===== config.mk =====
export PLATFORM = asap7
export DESIGN_NAME = ram_responder
export DESIGN_NICKNAME = d
export VERILOG_FILES = /design/src/rtl/ram_responder.sv
export SDC_FILE = /design/constraint.sdc
export NUM_CORES = 2
export LEC_CHECK = 0
export CORE_MARGIN = 1.2
export CORE_UTILIZATION = 55
export CORNER = TC
export CTS_BUF_LIST = BUFx16f_ASAP7_75t_R
export DETAILED_ROUTE_END_ITERATION = 7
export DONT_BUFFER_PORTS = 1
export GPL_ROUTABILITY_DRIVEN = 0
export PLACE_DENSITY = 0.87
export SYNTH_ARGS = -nofsm -noshare
export SYNTH_HDL_FRONTEND = slang
export SYNTH_SLANG_ARGS = --single-unit

===== constraint.sdc =====
# times in ps, capacitances in fF
create_clock -name clk -period 374 [get_ports clk]
set_clock_uncertainty 10 [all_clocks]
set_input_delay 18.7 -clock clk [delete_from_list [all_inputs] [get_ports clk]]
set_output_delay 18.7 -clock clk [all_outputs]
set_load 5 [all_outputs]

===== src/rtl/ram_responder.sv =====
// 256x8 processor RAM with a streaming program loader.
// The processor is held off while a program image is loaded.
module ram_responder #(
  parameter bit BOOT_LOAD = 1'b1
) (
  input  logic       clk,
  input  logic       rst_n,
  input  logic [7:0] ram_addr,
  input  logic [7:0] ram_data,
  input  logic       ram_we,
  output logic [7:0] ram_out,
  input  logic       ld_start,
  input  logic [7:0] ld_base,
  input  logic [7:0] ld_len,
  input  logic       ld_valid,
  input  logic [7:0] ld_data,
  output logic       ld_ready,
  output logic       ld_done,
  output logic       cpu_hold,
  output logic [7:0] wr_count
);

  // state | meaning
  // HOLD  | idle after reset, processor stalled, waiting for ld_start
  // LOAD  | accepting loader bytes into memory, processor stalled
  // RUN   | processor owns the memory
  typedef enum logic [1:0] {HOLD, LOAD, RUN} state_t;

  localparam state_t RESET_STATE = BOOT_LOAD ? HOLD : RUN;

  state_t     state;
  logic [7:0] ptr;
  logic [8:0] remaining;
  logic [7:0] mem [256];

  logic run_we;
  logic load_accept;
  logic last_byte;

  assign run_we      = (state == RUN) && ram_we;
  assign load_accept = (state == LOAD) && ld_valid;
  assign last_byte   = load_accept && (remaining == 9'd1);

  assign ld_ready = (state == LOAD);
  assign cpu_hold = (state != RUN);
  // Zero-latency read so an MBR capture right after the MAR update sees current data.
  assign ram_out  = ((state == RUN) && rst_n) ? mem[ram_addr] : 8'h00;

  // Memory contents survive reset, so this block has no reset branch.
  always_ff @(posedge clk) begin
    if (run_we)
      mem[ram_addr] <= ram_data;
    else if (load_accept)
      mem[ptr] <= ld_data;
  end

  always_ff @(posedge clk or negedge rst_n) begin
    if (!rst_n) begin
      state     <= RESET_STATE;
      ptr       <= 8'h00;
      remaining <= 9'd0;
      ld_done   <= 1'b0;
      wr_count  <= 8'h00;
    end else begin
      ld_done <= 1'b0;
      case (state)
        HOLD, RUN: begin
          if (ld_start) begin
            state     <= LOAD;
            ptr       <= ld_base;
            remaining <= {(ld_len == 8'h00), ld_len};
            wr_count  <= 8'h00;
          end else if (run_we && (wr_count != 8'hFF)) begin
            wr_count <= wr_count + 8'h01;
          end
        end
        LOAD: begin
          if (load_accept) begin
            ptr       <= ptr + 8'h01;
            remaining <= remaining - 9'd1;
            if (last_byte) begin
              state   <= RUN;
              ld_done <= 1'b1;
            end
          end
        end
        default: state <= RESET_STATE;
      endcase
    end
  end

endmodule


==> flow_summary.ini <==
[outcome]
outcome = finished with violations
violations = slew limit, setup timing

[route]
vias_per_cell = 9.29
wl_m2_um = 11500
wl_um = 42400
wl_per_cell_um = 3.57
wl_m4_um = 8750
first_pass_iters = 5
postRouteAntennaNets = 0
drc = 0
first_iter_violations = 2866
wl_m3_um = 20100
vias = 110000

[setup_path]
cp_max_fo = 163
critPathCaptureType = output port
cp.arrival_ps = 540
critPathLaunchType = input port
worstSetupPathType = input port to output port
cp.required_ps = 345

[global_route]
grt_use_m2_pct = 32.9
gr-usage-m3_pct = 29.8
grt_busiest_layer = M2
grt_util_m4_pct = 6.00
grt_pass1_wl_um = 54800
overflow = 0
grt_max_degree = 182
grt_usage_pct = 14.8
grt_pass1_vias = 90700

[sta]
hold_viol = 0
setup_viol = 2057
period_needed_ps = 568
rsz0062_at_grt = yes
max_slew.worst_pin.slew_ps = 450
worst_slack_ps = -194
slew_headroom_pct = -40.7
fin_crit_sh_pct = 152
maxSlewViolCount = 148
clock.fmax_mhz = 1760

[pwr]
ir_drop_mv = 7.14
combPwrFrac_pct = 24.7
switchingPower_uw = 5220
power_frac_clock_pct = 24.7
p_leak_uw = 1.74
p_seq_share_pct = 50.5
totalPowerFinal_uw = 18800
switching_share_pct = 27.8
p_int_uw = 13600
p_per_area_nw_per_um2 = 11700

[finish]
final_cells = 11900
area_growth_pct = 8.58
n_antenna_cell = 0
drive_gt1_share_pct = 46.7
nNetsFinal = 11200
fillCellCount = 10200

[clock_network]
cts_made_buffers = 106
root_buffer = BUFx16f
cts-htree-levels = 3
cts_tree = done
clkLatencyLatePin_ps = 111
cts_buffer_depth = 3
clk_pin_slew_ps = 18
clock_sinks = 2076

[synth]
syn-cell-area_um2 = 1480
ys_seq_area_share_pct = 41.0
synth_warnings = 1
yosysMostFrequentCell = NAND2x1
synth_top_cell_by_area = DFFHQNx1
yosys_register_bits = 2076
synth_commonest_cells = NAND2x1 (2584), OA21x2 (2090), DFFHQNx1 (2048), OR2x2 (616), OA211x2 (589)
synth_cell_type_count = 45
synth_top_area_share_pct = 40.3
synthArstFlopShare_pct = 1.35
synth_flop_cell = DFFHQNx1
yosys-top-cells-area = DFFHQNx1 (40%), NAND2x1 (15%), OA21x2 (14%)
syn_avg_cell_area_um2 = 0.134
synthCells = 11100

[floorplanning]
rows = 191
initial_core_util_pct = 55.4
die_area_um2 = 2950
coreArea_um2 = 2670
io_pins = 64
fp.dieH_um = 54.3
die_w_um = 54.3

[place]
portBuffers = 0
dp_hpwl_um = 23100
dp.cells = 11000

[hold_path]
hold_class = input port to flip-flop

[flow_run]
maxCapViolCount = 0
metal layers:
metal | share of wire [%] | up-vias
M1 | - | 37400
M2 | 27 | 59000
M3 | 48 | 12100
M4 | 21 | 1511
M5 | 4.2 | 122
M6 | 0.38 | 4
M7 | 0.059 | -
power groups by stage:
| stage | Clock [µW] | Combinational (µW) | Sequential (µW) |
|---|---|---|---|
| final | 4650 | 4650 | 9500 |
| after global routing | 4760 | 4760 | 9540 |
| after CTS | 4580 | 4170 | 9470 |
| after detailed placement | 0 | 3980 | 9680 |
| after global placement | 0 | 3920 | 9660 |
| after floorplan | 0 | 3540 | 9590 |
layout make-up:
type | instances | area (µm²) | area share (%)
Clock buffer | 117 | 37.5 | 2.33
Clock inverter | 77 | 6.72 | 0.418
Inverter | 408 | 18.4 | 1.14
Multi-Input combinational cell | 7519 | 781 | 48.5
Sequential cell | 2076 | 608 | 37.8
Tap cell | 575 | 16.8 | 1.04
Tie cell | 28 | 1.22 | 0.0761
Timing Repair Buffer | 1059 | 140 | 8.67
worst max-delay path, stage by stage:
cell     delay [ps]
BUFx16f          85
NAND2x1          20
OA211x2          43
OA33x2           44
OA211x2          47
OA33x2           46
AO21x1           25
OA22x2           42
layout by cell type, fill, tap and decap left out, drive strengths merged, types with 4 or more instances in the layout:
cell type,instances
NAND2,2627
OA21,2090
DFFHQN,2048
BUF,1176
OR2,734
OA211,589
INV,481
AO21,339
AND2,274
AOI211,196
OAI21,192
OR3,81
AO221,72
OR4,62
OA33,57
AO33,41
OA221,29
DFFASRHQN,28
TIEHI,28
AO32,26
AND3,23
NOR2,15
OA22,11
AND4,11
AO211,10
AOI21,8
OAI22,7
OR5,7
AND5,7
AOI22,6
CKINVDC,4
metrics by stage:
stage	instance area [µm²]	util [%]	worst slack, ps	hold slack [ps]	TNS (ps)
6_report	1610	60.2	-194	14.1	-78135
5_1_grt	1610	60.2	-149	8.89	-47068
4_1_cts	1540	57.4	-98.7	0.694	-20717
3_5_place_dp	1450	54.4	-228	-11.8	-196501
3_3_place_gp	1450	54.4	-231	-11.8	-199296
2_1_floorplan	1480	-	0.252	-12.5	0
flip-flops by register name (all words and copies together), names as in the netlist:
signal,flops
remaining,9
state,2
wr_count,8
ld_done,1
ptr,8
mem,2048
final timing paths:
kind / start / endpoint / slack, ps / cells after the start
max reg2reg: state[0] / mem[119][5] / -54 / 9
max in group asynchronous: rst_n / ptr[1] / 271 / 8
min reg2reg: mem[175][2] / mem[175][2] / 55 / 2
min: ram_data[6] / mem[46][6] / 14 / 5
min in group asynchronous: rst_n / remaining[5] / 34 / 8
max: ram_addr[1] / ram_out[7] / -194 / 8
timing repair:
| action | CTS | global route |
|---|---|---|
| resized for setup | 223 | 637 |
| setup endpoints to repair | 2054 | 2022 |
| endpoints found under the hold margin | 870 | 3 |
| cloned | 50 | 157 |
| setup buffers | 42 | 203 |
| hold buffers | 169 | 3 |
| pin swaps | 60 | 143 |
logic make-up after synthesis:
family / count (synthesis) / synth area share (%)
DFF: 2076 / 41.0
other: 1 / 0.00295
buffers and inverters: 1605 / 9.10
and+or+nand+nor: 3713 / 22.2
AOI/OAI and AO/OA: 3678 / 27.7
Power figures use the tool's default switching activity.
